This run uses the ASAP7 PDK with modified .lib files. The gates' delay, capacitance and power values were changed, so the results differ from those of the original ASAP7. The other PDK files (.lef, .gds, wire RC) are unchanged.

[src/rtl/delay_line_param_pkg.sv]
// Shared EMD signal-path definitions: default widths/delays and the delay clamp.
package delay_line_param_pkg;

    localparam int EMD_DATA_W    = 16;
    localparam int EMD_DEF_DLY   = 120;
    localparam int EMD_MAX_DEPTH = 128;

    // A requested delay of 0 is treated as 1; anything beyond the buffer saturates.
    function automatic int unsigned clamp_dly(input int unsigned len, input int unsigned max_depth);
        int unsigned res;
        if (len == 32'd0) begin
            res = 32'd1;
        end else if (len > max_depth) begin
            res = max_depth;
        end else begin
            res = len;
        end
        return res;
    endfunction

endpackage

[src/rtl/delay_line_param_ram.sv]
// Simple dual-port sample RAM: one write port, one registered read port, read-before-write.
module delay_ram #(
    parameter int DATA_W = 16,
    parameter int DEPTH  = 128,
    parameter int AW     = $clog2(DEPTH)
) (
    input  logic              clk,
    input  logic              wr_en,
    input  logic [AW-1:0]     wr_addr,
    input  logic [DATA_W-1:0] wr_data,
    input  logic              rd_en,
    input  logic [AW-1:0]     rd_addr,
    output logic [DATA_W-1:0] rd_data
);

    logic [DATA_W-1:0] mem_r [DEPTH];

    // Write port.
    always_ff @(posedge clk) begin
        if (wr_en) begin
            mem_r[wr_addr] <= wr_data;
        end
    end

    // Registered read port; a same-address write lands after this read.
    always_ff @(posedge clk) begin
        if (rd_en) begin
            rd_data <= mem_r[rd_addr];
        end
    end

endmodule

[src/rtl/delay_line_param.sv]
// Runtime-programmable sample delay line on a circular buffer, zero-gated until primed.
module delay_line_param
    import delay_line_param_pkg::*;
#(
    parameter int DATA_W    = EMD_DATA_W,
    parameter int MAX_DEPTH = EMD_MAX_DEPTH,
    parameter int DEF_DLY   = EMD_DEF_DLY,
    parameter int CNT_W     = $clog2(MAX_DEPTH + 1)
) (
    input  logic              CLK,
    input  logic              RST,
    input  logic [DATA_W-1:0] Xin,
    input  logic              Xin_VALID,
    input  logic [CNT_W-1:0]  DLY_LEN,
    input  logic              DLY_LOAD,
    output logic [DATA_W-1:0] Xout,
    output logic              Xout_VALID,
    output logic              PRIMED,
    output logic [CNT_W-1:0]  DLY_CUR
);

    localparam int AW = $clog2(MAX_DEPTH);
    localparam logic [CNT_W:0] DEPTH_EXT = (CNT_W + 1)'(MAX_DEPTH);
    localparam logic [AW-1:0]  LAST_PTR  = AW'(MAX_DEPTH - 1);

    logic [AW-1:0]     wr_ptr_r;
    logic [CNT_W-1:0]  fill_cnt_r;
    logic [CNT_W-1:0]  dly_cur_r;
    logic              primed_r;
    logic              gate_r;
    logic              xout_valid_r;
    logic [DATA_W-1:0] rd_data_s;

    logic [CNT_W-1:0]  d_eff_s;
    logic [CNT_W-1:0]  fill_eff_s;
    logic [CNT_W-1:0]  fill_next_s;
    logic              gate_s;
    logic [CNT_W:0]    wr_ext_s;
    logic [CNT_W:0]    d_ext_s;
    logic [CNT_W:0]    rd_ext_s;
    logic [AW-1:0]     rd_addr_s;
    logic [AW-1:0]     wr_ptr_next_s;
    logic              ram_en_s;

    // A load takes effect on the same cycle's sample, with the fill count restarted.
    always_comb begin
        d_eff_s    = dly_cur_r;
        fill_eff_s = fill_cnt_r;
        if (DLY_LOAD) begin
            d_eff_s    = CNT_W'(clamp_dly(32'(DLY_LEN), 32'(MAX_DEPTH)));
            fill_eff_s = '0;
        end else begin
            d_eff_s    = dly_cur_r;
            fill_eff_s = fill_cnt_r;
        end

        gate_s = (fill_eff_s >= d_eff_s);
        if (gate_s) begin
            fill_next_s = d_eff_s;
        end else begin
            fill_next_s = fill_eff_s + CNT_W'(1'b1);
        end

        wr_ext_s = (CNT_W + 1)'(wr_ptr_r);
        d_ext_s  = (CNT_W + 1)'(d_eff_s);
        if (wr_ext_s >= d_ext_s) begin
            rd_ext_s = wr_ext_s - d_ext_s;
        end else begin
            rd_ext_s = wr_ext_s + DEPTH_EXT - d_ext_s;
        end
        rd_addr_s = AW'(rd_ext_s);

        if (wr_ptr_r == LAST_PTR) begin
            wr_ptr_next_s = '0;
        end else begin
            wr_ptr_next_s = wr_ptr_r + AW'(1'b1);
        end

        ram_en_s = Xin_VALID && !RST;
    end

    delay_ram #(
        .DATA_W (DATA_W),
        .DEPTH  (MAX_DEPTH),
        .AW     (AW)
    ) u_ram (
        .clk     (CLK),
        .wr_en   (ram_en_s),
        .wr_addr (wr_ptr_r),
        .wr_data (Xin),
        .rd_en   (ram_en_s),
        .rd_addr (rd_addr_s),
        .rd_data (rd_data_s)
    );

    // Pointer, fill counter, delay register and output gating state.
    always_ff @(posedge CLK) begin
        if (RST) begin
            wr_ptr_r     <= '0;
            fill_cnt_r   <= '0;
            dly_cur_r    <= CNT_W'(DEF_DLY);
            primed_r     <= 1'b0;
            gate_r       <= 1'b0;
            xout_valid_r <= 1'b0;
        end else begin
            xout_valid_r <= Xin_VALID;
            if (DLY_LOAD) begin
                dly_cur_r <= d_eff_s;
            end
            if (Xin_VALID) begin
                wr_ptr_r   <= wr_ptr_next_s;
                fill_cnt_r <= fill_next_s;
                primed_r   <= gate_s;
                gate_r     <= gate_s;
            end else if (DLY_LOAD) begin
                fill_cnt_r <= '0;
                primed_r   <= 1'b0;
            end
        end
    end

    // gate_r only changes with the RAM read register, so Xout holds across idle cycles.
    always_comb begin
        if (gate_r) begin
            Xout = rd_data_s;
        end else begin
            Xout = '0;
        end
    end

    assign Xout_VALID = xout_valid_r;
    assign PRIMED     = primed_r;
    assign DLY_CUR    = dly_cur_r;

endmodule

[config.mk]
export PLATFORM = asap7
export DESIGN_NAME = delay_line_param
export DESIGN_NICKNAME = d
export VERILOG_FILES = /design/src/rtl/delay_line_param_pkg.sv /design/src/rtl/delay_line_param_ram.sv /design/src/rtl/delay_line_param.sv
export SDC_FILE = /design/constraint.sdc
export NUM_CORES = 2
export LEC_CHECK = 0
export BC_NLDM_LIB_FILES = /design/modified/asap7sc7p5t_AO_RVT_FF_nldm_211120.lib /design/modified/asap7sc7p5t_INVBUF_RVT_FF_nldm_220122.lib /design/modified/asap7sc7p5t_OA_RVT_FF_nldm_211120.lib /design/modified/asap7sc7p5t_SIMPLE_RVT_FF_nldm_211120.lib /design/modified/asap7sc7p5t_SEQ_RVT_FF_nldm_220123.lib
export CAP_MARGIN = 20
export CORE_UTILIZATION = 27
export CORNER = BC
export DETAILED_ROUTE_END_ITERATION = 12
export DONT_BUFFER_PORTS = 1
export SLEW_MARGIN = 40
export SYNTH_ARGS = -nofsm -noshare
export SYNTH_HDL_FRONTEND = slang
export SYNTH_HIERARCHICAL = 1
export SYNTH_MINIMUM_KEEP_SIZE = 0
export SYNTH_SLANG_ARGS = --single-unit
[constraint.sdc]
# times in ps, capacitances in fF
create_clock -name CLK -period 520 [get_ports CLK]
set_clock_uncertainty 5 [all_clocks]
set_input_delay 78 -clock CLK [delete_from_list [all_inputs] [get_ports CLK]]
set_output_delay 78 -clock CLK [all_outputs]
set_load 10 [all_outputs]
[asap7_excerpts/config.mk]
# Excerpt of asap7/config.mk
# A value set with ?= is a default, which the design's own settings replace.
export DONT_USE_CELLS          = *x1p*_ASAP7* *xp*_ASAP7*
export DONT_USE_CELLS          += SDF* ICG*
export MIN_ROUTING_LAYER       ?= M2
export MIN_CLK_ROUTING_LAYER   ?= M4
export MAX_ROUTING_LAYER       ?= M7
[asap7_excerpts/tech.lef]
# Excerpt of asap7/lef/asap7_tech_1x_201209.lef
LAYER M1
  TYPE ROUTING ;
  DIRECTION VERTICAL ;
  PITCH 0.036 ;
  WIDTH 0.018 ;
END M1
LAYER M2
  TYPE ROUTING ;
  DIRECTION HORIZONTAL ;
  WIDTH 0.018 ;
  PITCH 0.045 0.036 ;
END M2
LAYER M3
  TYPE ROUTING ;
  DIRECTION VERTICAL ;
  PITCH 0.036 ;
  WIDTH 0.018 ;
END M3
LAYER M4
  TYPE ROUTING ;
  DIRECTION HORIZONTAL ;
  PITCH 0.048 ;
  WIDTH 0.024 ;
END M4
LAYER M5
  TYPE ROUTING ;
  DIRECTION VERTICAL ;
  PITCH 0.048 ;
  WIDTH 0.024 ;
END M5
LAYER M6
  TYPE ROUTING ;
  DIRECTION HORIZONTAL ;
  PITCH 0.064 ;
  WIDTH 0.032 ;
END M6
LAYER M7
  TYPE ROUTING ;
  DIRECTION VERTICAL ;
  PITCH 0.064 ;
  WIDTH 0.032 ;
  TYPE ROUTING ;
  DIRECTION VERTICAL ;
END M7
# Excerpt of asap7/lef/asap7sc7p5t_28_R_1x_220121a.lef
SITE asap7sc7p5t
  CLASS CORE ;
  SIZE 0.054 BY 0.270 ;
END asap7sc7p5t
[asap7_excerpts/setRC.tcl]
# Excerpt of asap7/setRC.tcl
# kohm/um and fF/um, for estimates until the routed wires are extracted.
set_layer_rc -layer M2 -resistance 4.62311E-02 -capacitance 1.84542E-01
set_layer_rc -layer M3 -resistance 3.63251E-02 -capacitance 1.53955E-01
set_layer_rc -layer M4 -resistance 2.03083E-02 -capacitance 1.89434E-01
set_layer_rc -layer M5 -resistance 1.93005E-02 -capacitance 1.71593E-01
set_layer_rc -layer M6 -resistance 1.18619E-02 -capacitance 1.76146E-01
set_layer_rc -layer M7 -resistance 1.25311E-02 -capacitance 1.47030E-01
set_wire_rc -signal -resistance 3.23151E-02 -capacitance 1.73323E-01
set_wire_rc -clock -resistance 5.13971E-02 -capacitance 1.44549E-01
[asap7_excerpts/modified/cells.lib]
/* modified .lib (not the original values) */
/* Excerpt of the modified library that the flow read. Cells: for some kinds of gate, the type with
   the most instances after synthesis. It also covers part of the worst setup path after layout.
   Some of that path's arcs have their delay table, with only the index points near the path's slews
   and loads. Of an arc's conditions, only those that set its delay on the path are kept. The other
   tables are samples, cut to their first index points. All files have the units and conditions of
   the first. Everything else is left out. */
/* /design/modified/asap7sc7p5t_AO_RVT_FF_nldm_211120.lib (modified) */
library (asap7sc7p5t_AO_RVT_FF_nldm_211120) {
  delay_model : table_lookup;
  capacitive_load_unit (1,ff);
  leakage_power_unit : "1pW";
  time_unit : "1ps";
  voltage_unit : "1V";
  input_threshold_pct_fall : 50;
  input_threshold_pct_rise : 50;
  nom_voltage : 0.77;
  output_threshold_pct_fall : 50;
  output_threshold_pct_rise : 50;
  slew_lower_threshold_pct_fall : 10;
  slew_lower_threshold_pct_rise : 10;
  slew_upper_threshold_pct_fall : 90;
  slew_upper_threshold_pct_rise : 90;
  lu_table_template (delay_template_7x7_x1) {
    variable_1 : input_net_transition;
    variable_2 : total_output_net_capacitance;
  }
  power_lut_template (power_template_7x7_x1) {
    variable_1 : input_transition_time;
    variable_2 : total_output_net_capacitance;
  }
  cell (AO21x1_ASAP7_75t_R) {
    area : 0.08748;
    leakage_power () {
      value : 104.159;
    }
    pin (Y) {
      direction : output;
      function : "(A1 * A2) + (B)";
      internal_power () {
        related_pin : "B";
        when : "(!A1 * !A2)";
        rise_power (power_template_7x7_x1) {
          index_1 ("5, 10, 20");
          index_2 ("0.72, 1.44, 2.88");
          values ( \
            "0.144493, 0.151291, 0.157186", \
            "0.137555, 0.143149, 0.14925", \
            "0.133493, 0.138563, 0.145007" \
          );
        }
      }
    }
    pin (A1) {
      direction : input;
      capacitance : 0.620008;
      rise_capacitance : 0.620008;
      fall_capacitance : 0.611597;
    }
    pin (A2) {
      direction : input;
      capacitance : 0.634173;
      rise_capacitance : 0.634173;
      fall_capacitance : 0.634001;
    }
    pin (B) {
      direction : input;
      capacitance : 0.634463;
      rise_capacitance : 0.626818;
      fall_capacitance : 0.634463;
    }
  }
  cell (AOI22x1_ASAP7_75t_R) {
    area : 0.1458;
    pin (Y) {
      direction : output;
      function : "(!A1 * !B1) + (!A1 * !B2) + (!A2 * !B1) + (!A2 * !B2)";
      timing () {
        related_pin : "A1";
        timing_sense : negative_unate;
        timing_type : combinational;
        when : "(A2 * !B1 * B2)";
        cell_fall (delay_template_7x7_x1) {
          index_1 ("5, 10, 20");
          index_2 ("1.44, 2.88, 5.76");
          values ( \
            "10.0862, 14.0976, 21.9115", \
            "11.3502, 15.3884, 23.2217", \
            "13.1911, 17.7411, 25.8338" \
          );
        }
      }
    }
    pin (A1) {
      direction : input;
      capacitance : 1.19891;
      rise_capacitance : 1.19891;
      fall_capacitance : 1.18192;
    }
    pin (A2) {
      direction : input;
      capacitance : 1.33496;
      rise_capacitance : 1.33496;
      fall_capacitance : 1.33453;
    }
    pin (B1) {
      direction : input;
      capacitance : 1.10319;
      rise_capacitance : 1.10246;
      fall_capacitance : 1.10319;
    }
    pin (B2) {
      direction : input;
      capacitance : 1.24856;
      rise_capacitance : 1.23395;
      fall_capacitance : 1.24856;
    }
  }
}
/* /design/modified/asap7sc7p5t_INVBUF_RVT_FF_nldm_220122.lib (modified) */
library (asap7sc7p5t_INVBUF_RVT_FF_nldm_211120) {
  lu_table_template (delay_template_7x7_x1) {
    variable_1 : input_net_transition;
    variable_2 : total_output_net_capacitance;
  }
  cell (BUFx2_ASAP7_75t_R) {
    area : 0.0729;
    leakage_power () {
      value : 64.3642;
    }
    pin (Y) {
      direction : output;
      function : "A";
    }
    pin (A) {
      direction : input;
      capacitance : 0.761695;
      rise_capacitance : 0.761695;
      fall_capacitance : 0.761252;
    }
  }
  cell (BUFx6f_ASAP7_75t_R) {
    area : 0.1458;
    pin (Y) {
      direction : output;
      function : "A";
      timing () {
        related_pin : "A";
        timing_sense : positive_unate;
        timing_type : combinational;
        cell_fall (delay_template_7x7_x1) {
          index_1 ("20, 40, 80");
          index_2 ("2.88, 5.76, 11.52, 23.04");
          values ( \
            "15.9474, 17.5422, 20.1712, 24.8751", \
            "20.2291, 21.9123, 24.6632, 29.4686", \
            "26.2349, 28.0653, 31.0238, 35.9973" \
          );
        }
      }
    }
    pin (A) {
      direction : input;
      capacitance : 1.75977;
      rise_capacitance : 1.75977;
      fall_capacitance : 1.7551;
    }
  }
  cell (INVx1_ASAP7_75t_R) {
    area : 0.04374;
    leakage_power () {
      value : 27.7238;
    }
    pin (Y) {
      direction : output;
      function : "!A";
      timing () {
        related_pin : "A";
        timing_sense : negative_unate;
        timing_type : combinational;
        cell_fall (delay_template_7x7_x1) {
          index_1 ("20, 40, 80, 160");
          index_2 ("0.72, 1.44, 2.88");
          values ( \
            "9.52499, 13.0051, 18.3794", \
            "11.9693, 16.6614, 23.9287", \
            "14.8558, 21.152, 30.7469", \
            "17.9761, 26.3743, 39.2485" \
          );
        }
      }
    }
    pin (A) {
      direction : input;
      capacitance : 0.752088;
      rise_capacitance : 0.752046;
      fall_capacitance : 0.752088;
    }
  }
}
/* /design/modified/asap7sc7p5t_OA_RVT_FF_nldm_211120.lib (modified) */
library (asap7sc7p5t_OA_RVT_FF_nldm_211120) {
  lu_table_template (delay_template_7x7_x1) {
    variable_1 : input_net_transition;
    variable_2 : total_output_net_capacitance;
  }
  cell (OA211x2_ASAP7_75t_R) {
    area : 0.11664;
    leakage_power () {
      value : 116.462;
    }
    pin (Y) {
      direction : output;
      function : "(A1 * B * C) + (A2 * B * C)";
    }
    pin (A1) {
      direction : input;
      capacitance : 0.530343;
      rise_capacitance : 0.525906;
      fall_capacitance : 0.530343;
    }
    pin (A2) {
      direction : input;
      capacitance : 0.559011;
      rise_capacitance : 0.558666;
      fall_capacitance : 0.559011;
    }
    pin (B) {
      direction : input;
      capacitance : 0.428277;
      rise_capacitance : 0.428277;
      fall_capacitance : 0.421685;
    }
    pin (C) {
      direction : input;
      capacitance : 0.438316;
      rise_capacitance : 0.438316;
      fall_capacitance : 0.430359;
    }
  }
  cell (OA21x2_ASAP7_75t_R) {
    area : 0.10206;
    pin (Y) {
      direction : output;
      function : "(A1 * B) + (A2 * B)";
      timing () {
        related_pin : "A1";
        timing_sense : positive_unate;
        timing_type : combinational;
        cell_rise (delay_template_7x7_x1) {
          index_1 ("40, 80");
          index_2 ("1.44, 2.88");
          values ( \
            "23.4983, 26.0113", \
            "28.8328, 31.3799" \
          );
        }
      }
    }
    pin (A1) {
      direction : input;
      capacitance : 0.60599;
      rise_capacitance : 0.597918;
      fall_capacitance : 0.60599;
    }
    pin (A2) {
      direction : input;
      capacitance : 0.63552;
      rise_capacitance : 0.63552;
      fall_capacitance : 0.635453;
    }
    pin (B) {
      direction : input;
      capacitance : 0.623595;
      rise_capacitance : 0.623595;
      fall_capacitance : 0.616667;
    }
  }
}
/* /design/modified/asap7sc7p5t_SIMPLE_RVT_FF_nldm_211120.lib (modified) */
library (asap7sc7p5t_SIMPLE_RVT_FF_nldm_250407) {
  lu_table_template (delay_template_7x7) {
    variable_1 : input_net_transition;
    variable_2 : total_output_net_capacitance;
  }
  power_lut_template (power_template_7x7) {
    variable_1 : input_transition_time;
    variable_2 : total_output_net_capacitance;
  }
  cell (AND2x2_ASAP7_75t_R) {
    area : 0.08748;
    cell_leakage_power : 63.0588;
    leakage_power () {
      value : 63.0588;
    }
    pin (Y) {
      direction : output;
      function : "(A * B)";
    }
    pin (A) {
      direction : input;
      capacitance : 0.689943;
      rise_capacitance : 0.689943;
      fall_capacitance : 0.676168;
    }
    pin (B) {
      direction : input;
      capacitance : 0.703953;
      rise_capacitance : 0.70289;
      fall_capacitance : 0.703953;
    }
  }
  cell (AND3x1_ASAP7_75t_R) {
    area : 0.08748;
    pin (Y) {
      direction : output;
      function : "(A * B * C)";
      timing () {
        related_pin : "C";
        timing_sense : positive_unate;
        timing_type : combinational;
        cell_rise (delay_template_7x7) {
          index_1 ("10, 20");
          index_2 ("0.72, 1.44, 2.88, 5.76");
          values ( \
            "17.626, 20.2003, 24.6103, 32.522", \
            "18.8126, 21.3955, 25.8174, 33.7438" \
          );
        }
      }
    }
    pin (A) {
      direction : input;
      capacitance : 0.797053;
      rise_capacitance : 0.795955;
      fall_capacitance : 0.797053;
    }
    pin (B) {
      direction : input;
      capacitance : 0.747185;
      rise_capacitance : 0.747185;
      fall_capacitance : 0.733557;
    }
    pin (C) {
      direction : input;
      capacitance : 0.787409;
      rise_capacitance : 0.787409;
      fall_capacitance : 0.772843;
    }
  }
  cell (FAx1_ASAP7_75t_R) {
    area : 0.20412;
    pin (CON) {
      direction : output;
      function : "(!A * !B) + (!A * !CI) + (!B * !CI)";
      timing () {
        related_pin : "A";
        timing_sense : negative_unate;
        timing_type : combinational;
        when : "(B * !CI)";
        cell_rise (delay_template_7x7) {
          index_1 ("20, 40");
          index_2 ("0.72, 1.44, 2.88");
          values ( \
            "23.5987, 28.6047, 38.5282", \
            "28.5632, 34.3112, 44.8424" \
          );
        }
      }
    }
    pin (SN) {
      direction : output;
      function : "(A * B * !CI) + (A * !B * CI) + (!A * B * CI) + (!A * !B * !CI)";
    }
    pin (A) {
      direction : input;
      capacitance : 1.96155;
      rise_capacitance : 1.96155;
      fall_capacitance : 1.95974;
    }
    pin (B) {
      direction : input;
      capacitance : 2.1523;
      rise_capacitance : 2.14916;
      fall_capacitance : 2.1523;
    }
    pin (CI) {
      direction : input;
      capacitance : 1.58524;
      rise_capacitance : 1.58308;
      fall_capacitance : 1.58524;
    }
  }
  cell (MAJx2_ASAP7_75t_R) {
    area : 0.13122;
    cell_leakage_power : 107.23;
    leakage_power () {
      value : 107.23;
    }
    pin (Y) {
      direction : output;
      function : "(A * B) + (A * C) + (B * C)";
    }
    pin (A) {
      direction : input;
      capacitance : 0.633685;
      rise_capacitance : 0.633685;
      fall_capacitance : 0.633392;
    }
    pin (B) {
      direction : input;
      capacitance : 1.20067;
      rise_capacitance : 1.19006;
      fall_capacitance : 1.20067;
    }
    pin (C) {
      direction : input;
      capacitance : 1.03398;
      rise_capacitance : 1.03153;
      fall_capacitance : 1.03398;
    }
  }
  cell (NAND2x1_ASAP7_75t_R) {
    area : 0.08748;
    cell_leakage_power : 69.3717;
    leakage_power () {
      value : 69.3717;
    }
    pin (Y) {
      direction : output;
      function : "(!A) + (!B)";
      timing () {
        related_pin : "B";
        timing_sense : negative_unate;
        timing_type : combinational;
        cell_rise (delay_template_7x7) {
          index_1 ("10, 20, 40");
          index_2 ("0.72, 1.44, 2.88, 5.76, 11.52, 23.04");
          values ( \
            "5.69683, 7.23896, 10.1398, 15.7895, 26.9044, 49.0037", \
            "7.33373, 9.3732, 12.6033, 18.2634, 29.4186, 51.5422", \
            "9.73068, 12.4027, 16.6432, 23.2771, 34.4946, 56.6565" \
          );
        }
      }
    }
    pin (A) {
      direction : input;
      capacitance : 1.30557;
      rise_capacitance : 1.30557;
      fall_capacitance : 1.26483;
    }
    pin (B) {
      direction : input;
      capacitance : 1.30747;
      rise_capacitance : 1.30552;
      fall_capacitance : 1.30747;
    }
  }
  cell (NOR2x1_ASAP7_75t_R) {
    area : 0.08748;
    cell_leakage_power : 62.3871;
    leakage_power () {
      value : 62.3871;
    }
    pin (Y) {
      direction : output;
      function : "(!A * !B)";
      timing () {
        related_pin : "A";
        timing_sense : negative_unate;
        timing_type : combinational;
        cell_rise (delay_template_7x7) {
          index_1 ("5, 10, 20");
          index_2 ("0.72, 1.44, 2.88");
          values ( \
            "5.21697, 6.66946, 9.51034", \
            "6.15405, 7.6529, 10.508", \
            "7.36131, 9.14835, 12.3208" \
          );
        }
      }
      internal_power () {
        related_pin : "B";
        rise_power (power_template_7x7) {
          index_1 ("5, 10, 20");
          index_2 ("0.72, 1.44, 2.88");
          values ( \
            "0.681849, 0.697607, 0.71028", \
            "0.66433, 0.677397, 0.694618", \
            "0.661234, 0.667864, 0.678847" \
          );
        }
      }
    }
    pin (A) {
      direction : input;
      capacitance : 1.02407;
      rise_capacitance : 0.989585;
      fall_capacitance : 1.02407;
    }
    pin (B) {
      direction : input;
      capacitance : 1.03794;
      rise_capacitance : 1.03794;
      fall_capacitance : 1.0361;
    }
  }
  cell (OR4x1_ASAP7_75t_R) {
    area : 0.10206;
    cell_leakage_power : 71.7046;
    leakage_power () {
      value : 71.7046;
    }
    pin (Y) {
      direction : output;
      function : "(A) + (B) + (C) + (D)";
      timing () {
        related_pin : "A";
        timing_sense : positive_unate;
        timing_type : combinational;
        cell_rise (delay_template_7x7) {
          index_1 ("5, 10, 20");
          index_2 ("0.72, 1.44, 2.88");
          values ( \
            "7.45113, 8.98959, 11.8749", \
            "8.51577, 10.0561, 12.9498", \
            "9.98334, 11.5544, 14.4727" \
          );
        }
      }
    }
    pin (A) {
      direction : input;
      capacitance : 0.617514;
      rise_capacitance : 0.617514;
      fall_capacitance : 0.616057;
    }
    pin (B) {
      direction : input;
      capacitance : 0.576826;
      rise_capacitance : 0.566015;
      fall_capacitance : 0.576826;
    }
    pin (C) {
      direction : input;
      capacitance : 0.575594;
      rise_capacitance : 0.563686;
      fall_capacitance : 0.575594;
    }
    pin (D) {
      direction : input;
      capacitance : 0.592616;
      rise_capacitance : 0.57967;
      fall_capacitance : 0.592616;
    }
  }
  cell (XNOR2x2_ASAP7_75t_R) {
    area : 0.16038;
    cell_leakage_power : 154.365;
    leakage_power () {
      value : 154.365;
    }
    pin (Y) {
      direction : output;
      function : "(A * B) + (!A * !B)";
      timing () {
        related_pin : "A";
        timing_sense : negative_unate;
        timing_type : combinational;
        when : "!B";
        cell_fall (delay_template_7x7) {
          index_1 ("10, 20");
          index_2 ("1.44, 2.88, 5.76");
          values ( \
            "36.4422, 40.0753, 46.0627", \
            "39.8091, 43.4263, 49.4144" \
          );
        }
      }
    }
    pin (A) {
      direction : input;
      capacitance : 1.23375;
      rise_capacitance : 1.22645;
      fall_capacitance : 1.23375;
    }
    pin (B) {
      direction : input;
      capacitance : 1.15635;
      rise_capacitance : 1.15635;
      fall_capacitance : 1.04677;
    }
  }
}
/* /design/modified/asap7sc7p5t_SEQ_RVT_FF_nldm_220123.lib (modified) */
library (asap7sc7p5t_SEQ_RVT_FF_nldm_220123) {
  lu_table_template (delay_template_7x7) {
    variable_1 : input_net_transition;
    variable_2 : total_output_net_capacitance;
  }
  power_lut_template (passive_power_template_7x1) {
    variable_1 : input_transition_time;
  }
  cell (DFFHQNx1_ASAP7_75t_R) {
    area : 0.2916;
    leakage_power () {
      value : 183.852;
    }
    pin (QN) {
      direction : output;
      function : "IQN";
      timing () {
        related_pin : "CLK";
        timing_sense : non_unate;
        timing_type : rising_edge;
        cell_fall (delay_template_7x7) {
          index_1 ("10, 20");
          index_2 ("1.44, 2.88, 5.76");
          values ( \
            "43.2878, 49.9902, 60.2666", \
            "46.4384, 53.1337, 63.4135" \
          );
        }
      }
    }
    pin (CLK) {
      direction : input;
      capacitance : 0.558551;
      rise_capacitance : 0.55367;
      fall_capacitance : 0.558551;
      internal_power () {
        when : "(!D * !QN)";
        fall_power (passive_power_template_7x1) {
          index_1 ("5, 10, 20");
          values ( \
            "0.722639, 0.716806, 0.711614" \
          );
        }
      }
    }
    pin (D) {
      direction : input;
      capacitance : 0.664844;
      rise_capacitance : 0.664844;
      fall_capacitance : 0.662604;
    }
    ff (IQN,IQNN) {
      clocked_on : "CLK";
      next_state : "!D";
    }
  }
}
(results with the modified .lib)
Use of the excerpt's cells after synthesis.
Cells by type: AO21x1 (number 2412, area of all instances 211.002 um^2); DFFHQNx1 (number 2090, area of all instances 609.444 um^2); NOR2x1 (number 2066, area of all instances 180.734 um^2); BUFx2 (number 961, area of all instances 70.057 um^2); OA211x2 (number 773, area of all instances 90.163 um^2); NAND2x1 (number 680, area of all instances 59.486 um^2); INVx1 (number 679, area of all instances 29.699 um^2); AND2x2 (number 432, area of all instances 37.791 um^2); OR4x1 (number 173, area of all instances 17.656 um^2); AND3x1 (number 104, area of all instances 9.098 um^2); OA21x2 (number 67, area of all instances 6.838 um^2); XNOR2x2 (number 9, area of all instances 1.443 um^2); BUFx6f (number 5, area of all instances 0.729 um^2); AOI22x1 (number 4, area of all instances 0.583 um^2); MAJx2 (number 4, area of all instances 0.525 um^2); FAx1 (number 3, area of all instances 0.612 um^2); types not in the excerpt (23) (number 614, area of all instances 73.075 um^2); total (number 11076, area of all instances 1398.936 um^2).

Cell delays on the worst setup path of the routed design. Loads are pin plus wire capacitance. Wire resistance can move a delay away from a plain table lookup.

Kind: reg2reg. Clock arrival at the launching flip-flop: 104.3 ps.

Arcs: DFFHQNx1 (pins CLK->QN, edge in and out rise->fall, wire delay to the input 0.0 ps, slew at the input 18.7 ps, load capacitance 1.72 fF, arc delay 47.2 ps, output arrival 151.5 ps); INVx2 (pins A->Y, edge in and out fall->rise, wire delay to the input 0.1 ps, slew at the input 22.0 ps, load capacitance 2.76 fF, arc delay 14.3 ps, output arrival 166.0 ps); AOI22x1 (pins A1->Y, edge in and out rise->fall, wire delay to the input 0.5 ps, slew at the input 17.8 ps, load capacitance 2.57 fF, arc delay 16.2 ps, output arrival 182.7 ps); NAND2x1 (pins B->Y, edge in and out fall->rise, wire delay to the input 0.3 ps, slew at the input 29.8 ps, load capacitance 2.18 fF, arc delay 12.6 ps, output arrival 195.6 ps); AND2x2 (pins B->Y, edge in and out rise->rise, wire delay to the input 0.4 ps, slew at the input 15.4 ps, load capacitance 2.06 fF, arc delay 18.3 ps, output arrival 214.2 ps); MAJx2 (pins C->Y, edge in and out rise->rise, wire delay to the input 0.1 ps, slew at the input 10.8 ps, load capacitance 1.12 fF, arc delay 23.5 ps, output arrival 237.9 ps); OAI21x1 (pins A2->Y, edge in and out rise->fall, wire delay to the input 0.1 ps, slew at the input 11.7 ps, load capacitance 3.61 fF, arc delay 12.6 ps, output arrival 250.5 ps); FAx1 (pins A->CON, edge in and out fall->rise, wire delay to the input 1.0 ps, slew at the input 21.4 ps, load capacitance 2.64 fF, arc delay 37.2 ps, output arrival 288.7 ps); INVx1 (pins A->Y, edge in and out rise->fall, wire delay to the input 0.3 ps, slew at the input 62.9 ps, load capacitance 2.53 fF, arc delay 25.5 ps, output arrival 314.5 ps); BUFx3 (pins A->Y, edge in and out fall->fall, wire delay to the input 0.6 ps, slew at the input 33.8 ps, load capacitance 2.44 fF, arc delay 20.5 ps, output arrival 335.6 ps); FAx1 (pins B->CON, edge in and out fall->rise, wire delay to the input 0.2 ps, slew at the input 8.3 ps, load capacitance 1.89 fF, arc delay 29.1 ps, output arrival 364.9 ps); XOR2x2 (pins B->Y, edge in and out rise->rise, wire delay to the input 0.3 ps, slew at the input 54.9 ps, load capacitance 1.29 fF, arc delay 49.2 ps, output arrival 414.4 ps); XNOR2x2 (pins A->Y, edge in and out rise->fall, wire delay to the input 0.1 ps, slew at the input 13.2 ps, load capacitance 4.81 fF, arc delay 44.4 ps, output arrival 458.8 ps); BUFx6f (pins A->Y, edge in and out fall->fall, wire delay to the input 1.7 ps, slew at the input 27.3 ps, load capacitance 9.51 fF, arc delay 19.8 ps, output arrival 480.4 ps); NAND2x1 (pins B->Y, edge in and out fall->rise, wire delay to the input 2.7 ps, slew at the input 15.4 ps, load capacitance 10.81 fF, arc delay 25.2 ps, output arrival 508.2 ps); OA21x2 (pins A1->Y, edge in and out rise->rise, wire delay to the input 4.3 ps, slew at the input 55.6 ps, load capacitance 1.42 fF, arc delay 25.5 ps, output arrival 538.0 ps); AO32x1 (pins B2->Y, edge in and out rise->rise, wire delay to the input 0.2 ps, slew at the input 9.4 ps, load capacitance 1.50 fF, arc delay 27.1 ps, output arrival 565.4 ps); AND3x1 (pins C->Y, edge in and out rise->rise, wire delay to the input 0.3 ps, slew at the input 19.9 ps, load capacitance 1.81 fF, arc delay 22.4 ps, output arrival 588.0 ps); AO221x1 (pins C->Y, edge in and out rise->rise, wire delay to the input 0.4 ps, slew at the input 17.4 ps, load capacitance 0.75 fF, arc delay 23.0 ps, output arrival 611.4 ps).

Arrival: 611.5 ps. Data required time: 604.1 ps. Path slack: -7.4 ps.

(results with the modified .lib)
==> report_table.html <==
<table>
<tr><th>Metric</th><th>Value</th></tr>
<tr><th colspan="2">Yosys</th></tr>
<tr><td>Share of synthesized area occupied by flip-flops and latches</td><td>0.4356</td></tr>
<tr><td>Async set-reset flop share out of synthesis</td><td>0</td></tr>
<tr><td>Most frequently used flop master after synthesis</td><td>DFFHQNx1_ASAP7_75t_R</td></tr>
<tr><td>Number of instances in the synthesized netlist</td><td>between 10k and 15k</td></tr>
<tr><td>Number of distinct library cells after synthesis</td><td>39</td></tr>
<tr><td>Synthesis warning total</td><td>33</td></tr>
<tr><td>Top cell type's share of synthesized area</td><td>0.4356</td></tr>
<tr><td>Cell type with the largest total area after synthesis</td><td>DFFHQNx1_ASAP7_75t_R</td></tr>
<tr><td>Combined area of all synthesized cells</td><td>1399 sq um</td></tr>
<tr><td>Post-synthesis register bit count</td><td>2090</td></tr>
<tr><td>Average instance area after synthesis</td><td>0.1263 sq um</td></tr>
<tr><td>Cells taking the most area after synthesis</td><td>DFFHQNx1_ASAP7_75t_R, AO21x1_ASAP7_75t_R, NOR2x1_ASAP7_75t_R</td></tr>
<tr><td>Nets in the synthesized netlist</td><td>11.11k</td></tr>
<tr><th colspan="2">Detailed routing</th></tr>
<tr><td>Residual antenna-violating net count after detailed routing</td><td>0</td></tr>
<tr><td>Drt first-iter violations</td><td>2246</td></tr>
<tr><td>M2 wire length</td><td>15.51 mm</td></tr>
<tr><td>Total wirelength of the detailed-routed design</td><td>37.06 mm</td></tr>
<tr><td>Routed length per placed instance</td><td>3.208 um</td></tr>
<tr><td>Mean number of vias per cell</td><td>8.318</td></tr>
<tr><td>Total M3 wirelength after detailed routing</td><td>17.32 mm</td></tr>
<tr><td>Via count of the routed design</td><td>~96k</td></tr>
<tr><td>M4 wire length</td><td>3.760 mm</td></tr>
<tr><td>Initial DRT Pass Iterations</td><td>6</td></tr>
<tr><td>DRC violation count after routing</td><td>0</td></tr>
<tr><th colspan="2">Die</th></tr>
<tr><td>Full die area</td><td>5473 sq um</td></tr>
<tr><td>Horizontal die dimension</td><td>73.98 um</td></tr>
<tr><td>Die Y</td><td>73.98 um</td></tr>
<tr><td>Initial cell density of the core</td><td>0.2708</td></tr>
<tr><td>Core box area</td><td>approximately 5200 sq um</td></tr>
<tr><td>Std-Cell Rows</td><td>266</td></tr>
<tr><td>Top-level port count</td><td>54</td></tr>
<tr><th colspan="2">Setup path</th></tr>
<tr><td>Worst flop-to-flop path startpoint</td><td>DLY_CUR[0]</td></tr>
<tr><td>Stages on worst setup path</td><td>18</td></tr>
<tr><td>Setup crit start</td><td>DLY_CUR[0]</td></tr>
<tr><td>Startpoint class of the critical path</td><td>flip-flop</td></tr>
<tr><td>Setup slack of the worst register-to-register path</td><td>-7 ps</td></tr>
<tr><td>Bufs and invs on worst path</td><td>4</td></tr>
<tr><td>Ordered cell list for the critical path</td><td>INVx2 -&gt; AOI22x1 -&gt; NAND2x1 -&gt; AND2x2 -&gt; MAJx2 -&gt; OAI21x1 -&gt; FAx1 -&gt; INVx1 -&gt; BUFx3 -&gt; FAx1 -&gt; XOR2x2 -&gt; XNOR2x2 -&gt; BUFx6f -&gt; NAND2x1 -&gt; OA21x2 -&gt; AO32x1 -&gt; AND3x1 -&gt; AO221x1</td></tr>
<tr><td>Required @ worst endpoint</td><td>604 ps</td></tr>
<tr><td>Critical-path top delay cell</td><td>XOR2x2_ASAP7_75t_R</td></tr>
<tr><td>Register-to-Register Path Depth</td><td>18</td></tr>
<tr><td>Cell family with the largest share of critical-path delay</td><td>compound AO/OA/AOI/OAI gates</td></tr>
<tr><td>CP Max Fanout</td><td>9</td></tr>
<tr><td>Capturing point of the worst reg2reg path</td><td>u_ram/rd_data[15]</td></tr>
<tr><td>Maximum single-stage delay on the critical path</td><td>49 ps</td></tr>
<tr><td>Crit path to</td><td>u_ram/rd_data[15]</td></tr>
<tr><td>Kind of critical path</td><td>reg -&gt; reg</td></tr>
<tr><td>Kind of end point of the critical path</td><td>flip-flop</td></tr>
<tr><td>Critical path data arrival time</td><td>between 600 and 700 ps</td></tr>
<tr><th colspan="2">GRT</th></tr>
<tr><td>Via count of the first global-routing pass</td><td>between 70k and 80k</td></tr>
<tr><td>Total grt overflow</td><td>0</td></tr>
<tr><td>Global-route usage over all layers</td><td>0.07787</td></tr>
<tr><td>Pin count of the biggest net entering global routing</td><td>between 100 and 150</td></tr>
<tr><td>Wire length of the first global-routing pass</td><td>52.35 mm</td></tr>
<tr><th colspan="2">Power and ir drop</th></tr>
<tr><td>Cell Int Power</td><td>11.17 mW</td></tr>
<tr><td>Proportion of power drawn by combinational gates</td><td>0.212</td></tr>
<tr><td>Pwr per Cell Area</td><td>10460 nW/um^2</td></tr>
<tr><td>Power share of the sequential group</td><td>0.406</td></tr>
<tr><td>Final Total Pwr</td><td>15.40 mW</td></tr>
<tr><td>Net switching share of the total power</td><td>0.2748</td></tr>
<tr><td>Static leakage</td><td>roughly 1100 nW</td></tr>
<tr><td>Net switching power figure</td><td>4.232 mW</td></tr>
<tr><td>Fraction of power consumed by the clock network</td><td>0.382</td></tr>
<tr><td>Max IR drop VDD</td><td>about 5500 uV</td></tr>
<tr><th colspan="2">Clock tree</th></tr>
<tr><td>Library cell used as clock root buffer</td><td>BUFx16f_ASAP7_75t_R</td></tr>
<tr><td># H-tree levels</td><td>3</td></tr>
<tr><td>Clock Path Buffers</td><td>4</td></tr>
<tr><td>Clock tree from TritonCTS</td><td>built</td></tr>
<tr><td>TritonCTS Sinks</td><td>2090</td></tr>
<tr><td>Clock transition at the register clock pins on the worst setup and hold paths after CTS</td><td>19 ps</td></tr>
<tr><td>Number of buffers created by CTS</td><td>97</td></tr>
<tr><td>Clock latency at the later pin of the worst-skew pair</td><td>109 ps</td></tr>
<tr><th colspan="2">Placed design</th></tr>
<tr><td>HPWL Detailed</td><td>about 24 mm</td></tr>
<tr><td>Cell area after placement</td><td>1404 sq um</td></tr>
<tr><td>Port-buffer cells</td><td>0</td></tr>
<tr><td>Routability congestion estimate</td><td>0.5896</td></tr>
<tr><td># placed instances</td><td>11.28k</td></tr>
<tr><td>Setup Slack @ Placement</td><td>-40.38 ps</td></tr>
<tr><th colspan="2">Finish</th></tr>
<tr><td>Final cell count without fillers</td><td>~12k</td></tr>
<tr><td>Number of inserted filler cells in the final layout</td><td>21.95k</td></tr>
<tr><td>Count of antenna diodes in the layout</td><td>0</td></tr>
<tr><td>Share of post-route cells with drive strength above 1</td><td>0.2055</td></tr>
<tr><td>Signed area change from the synthesized netlist to the final layout</td><td>5.219%</td></tr>
<tr><td>Final cell area excluding filler cells</td><td>1472 sq um</td></tr>
<tr><td>Net total in the final layout</td><td>10.71k</td></tr>
<tr><td>Share of the core filled with cells</td><td>0.2849</td></tr>
<tr><th colspan="2">Job</th></tr>
<tr><td>Max-cap viol count</td><td>0</td></tr>
<tr><th colspan="2">STA</th></tr>
<tr><td>Timing-limited maximum frequency</td><td>around 1900 MHz</td></tr>
<tr><td>Final Hold Slack</td><td>14.65 ps</td></tr>
<tr><td>Total negative slack for setup checks</td><td>-19.31 ps</td></tr>
<tr><td>Worst Slack Setup Final</td><td>-7.420 ps</td></tr>
<tr><td>Min cycle time layout</td><td>between 500 and 600 ps</td></tr>
<tr><td>Setup repair after global routing missed its margin</td><td>true</td></tr>
<tr><td>Final Max Slew Viols</td><td>between 40 and 50</td></tr>
<tr><td>Number of hold violations in the final report</td><td>0</td></tr>
<tr><td>Slew @ Worst Pin</td><td>406.4 ps</td></tr>
<tr><td>Setup-failing EPs final</td><td>4</td></tr>
<tr><td>Worst max-slew margin expressed relative to the limit</td><td>-0.2700</td></tr>
<tr><td>Final cycle utilization of the critical path</td><td>1.014</td></tr>
<tr><th colspan="2">Worst hold path</th></tr>
<tr><td>Cell depth of the worst hold path</td><td>3</td></tr>
<tr><td>Hold Crit Class</td><td>in -&gt; reg</td></tr>
<tr><th colspan="2">Run status</th></tr>
<tr><td>Outcome</td><td>complete, but fails checks</td></tr>
<tr><td>Failing checks</td><td>max-slew violations, negative setup slack</td></tr>
</table>
-- flip-flops by register name (all words and copies together), names as in the netlist --
name	cells
fill_cnt_r	8
PRIMED	1
gate_r	1
Xout_VALID	1
u_ram/mem_r	2048
DLY_CUR	8
u_ram/rd_data	16
wr_ptr_r	7
-- synthesized netlist by cell type (4+ instances only) --
library cell / n
AND2x2_ASAP7_75t_R: 432
AND3x1_ASAP7_75t_R: 104
AND4x1_ASAP7_75t_R: 13
AO21x1_ASAP7_75t_R: 2412
AO221x1_ASAP7_75t_R: 20
AO22x1_ASAP7_75t_R: 4
AO32x1_ASAP7_75t_R: 19
AO33x2_ASAP7_75t_R: 10
AOI211x1_ASAP7_75t_R: 119
AOI21x1_ASAP7_75t_R: 64
AOI22x1_ASAP7_75t_R: 4
BUFx2_ASAP7_75t_R: 961
BUFx3_ASAP7_75t_R: 69
BUFx4f_ASAP7_75t_R: 6
BUFx6f_ASAP7_75t_R: 5
DFFHQNx1_ASAP7_75t_R: 2090
INVx1_ASAP7_75t_R: 679
INVx2_ASAP7_75t_R: 4
MAJx2_ASAP7_75t_R: 4
NAND2x1_ASAP7_75t_R: 680
NOR2x1_ASAP7_75t_R: 2066
OA211x2_ASAP7_75t_R: 773
OA21x2_ASAP7_75t_R: 67
OA22x2_ASAP7_75t_R: 5
OA31x2_ASAP7_75t_R: 4
OA33x2_ASAP7_75t_R: 43
OAI21x1_ASAP7_75t_R: 10
OR2x2_ASAP7_75t_R: 136
OR3x1_ASAP7_75t_R: 71
OR4x1_ASAP7_75t_R: 173
OR5x1_ASAP7_75t_R: 5
XNOR2x2_ASAP7_75t_R: 9
-- worst reg2reg max path, stage by stage, from the launching register on --
cell                  delay [ps]
DFFHQNx1_ASAP7_75t_R          47
INVx2_ASAP7_75t_R             14
AOI22x1_ASAP7_75t_R           17
NAND2x1_ASAP7_75t_R           13
AND2x2_ASAP7_75t_R            19
MAJx2_ASAP7_75t_R             24
OAI21x1_ASAP7_75t_R           13
FAx1_ASAP7_75t_R              38
INVx1_ASAP7_75t_R             26
BUFx3_ASAP7_75t_R             21
FAx1_ASAP7_75t_R              29
XOR2x2_ASAP7_75t_R            49
XNOR2x2_ASAP7_75t_R           44
BUFx6f_ASAP7_75t_R            22
NAND2x1_ASAP7_75t_R           28
OA21x2_ASAP7_75t_R            30
AO32x1_ASAP7_75t_R            27
AND3x1_ASAP7_75t_R            23
AO221x1_ASAP7_75t_R           23
-- power groups by stage --
stage	clock, mW	sequential (mW)	combinational [mW]
floorplan	0	6.48	2.41
global placement	0	6.49	3.16
detailed placement	0	6.49	3.18
CTS	5.90	6.27	3.22
global route	6.06	6.25	3.36
finish	5.88	6.26	3.26
-- worst min-delay path by stage --
| stage | start | endpoint | slack (ps) |
|---|---|---|---|
| after global placement | u_ram/rd_data[11] | u_ram/rd_data[11] | 43 |
| after CTS | Xin[1] | u_ram/mem_r[14][1] | 0.9 |
| after detailed placement | u_ram/rd_data[11] | u_ram/rd_data[11] | 43 |
| after floorplan | u_ram/rd_data[11] | u_ram/rd_data[11] | 42 |
| after global routing | Xin[12] | u_ram/mem_r[12][12] | 5 |
| final | Xin[12] | u_ram/mem_r[12][12] | 15 |
-- routing by layer --
metal | GRT usage | share of wire | up-vias
M1 | - | - | 36070
M7 | 0 | 0 | -
M3 | 0.1551 | 0.47 | 5306
M6 | 0 | 0.000027 | 0
M4 | 0.01977 | 0.10 | 291
M5 | 0.007132 | 0.013 | 2
M2 | 0.1960 | 0.42 | 54440
-- layout by cell type, fill, tap and decap left out, types with 5 or more instances in the layout --
master,synthesis,routed
BUFx24_ASAP7_75t_R,0,140
INVx4_ASAP7_75t_R,0,14
INVx6_ASAP7_75t_R,0,7
BUFx3_ASAP7_75t_R,69,268
AND2x2_ASAP7_75t_R,432,431
OAI21x1_ASAP7_75t_R,10,10
AOI211x1_ASAP7_75t_R,119,119
AND3x1_ASAP7_75t_R,104,103
INVx3_ASAP7_75t_R,1,12
AO33x2_ASAP7_75t_R,10,10
INVx1_ASAP7_75t_R,679,684
AND4x1_ASAP7_75t_R,13,13
OA21x2_ASAP7_75t_R,67,67
INVx2_ASAP7_75t_R,4,5
OA22x2_ASAP7_75t_R,5,5
NAND2x1_ASAP7_75t_R,680,679
BUFx6f_ASAP7_75t_R,5,158
XNOR2x2_ASAP7_75t_R,9,9
OR4x1_ASAP7_75t_R,173,173
OR2x2_ASAP7_75t_R,136,136
BUFx2_ASAP7_75t_R,961,74
BUFx16f_ASAP7_75t_R,0,20
AO21x1_ASAP7_75t_R,2412,2412
NOR2x1_ASAP7_75t_R,2066,2065
BUFx8_ASAP7_75t_R,0,14
OR5x1_ASAP7_75t_R,5,5
OA211x2_ASAP7_75t_R,773,773
AO32x1_ASAP7_75t_R,19,19
OR3x1_ASAP7_75t_R,71,71
OA33x2_ASAP7_75t_R,43,43
AO221x1_ASAP7_75t_R,20,20
DFFHQNx1_ASAP7_75t_R,2090,2090
AOI21x1_ASAP7_75t_R,64,64
-- area by class of cell --
cell class | instances | area (sq um) | share of cell area
Multi-Input combinational cell | 7261 | 682.2 | 0.4634
Sequential cell | 2090 | 609.4 | 0.4140
Timing Repair Buffer | 545 | 73.05 | 0.04963
Clock buffer | 130 | 49.05 | 0.03332
Inverter | 684 | 30.36 | 0.02062
Tap cell | 800 | 23.33 | 0.01585
Clock inverter | 44 | 4.578 | 0.003110
-- cell families after synthesis --
group                    after synthesis  share of synthesized area
flip-flops                          2090                     0.4356
AO/OA/AOI/OAI                       3560                     0.2530
buffers and inverters               1725                    0.07686
AND/OR/NAND/NOR                     3683                     0.2324
XOR/XNOR                              11                   0.001261
adder cells (fa/ha/maj)                7                  0.0008129
-- timing repair --
item / in CTS / in global routing
resized for setup: 0 / 2
hold buffers: 74 / 0
hold endpoints to repair: 281 / 0
setup endpoints to repair: 0 / 13
setup buffers: 0 / 2
Note: power is estimated with default switching activity, not from simulation.
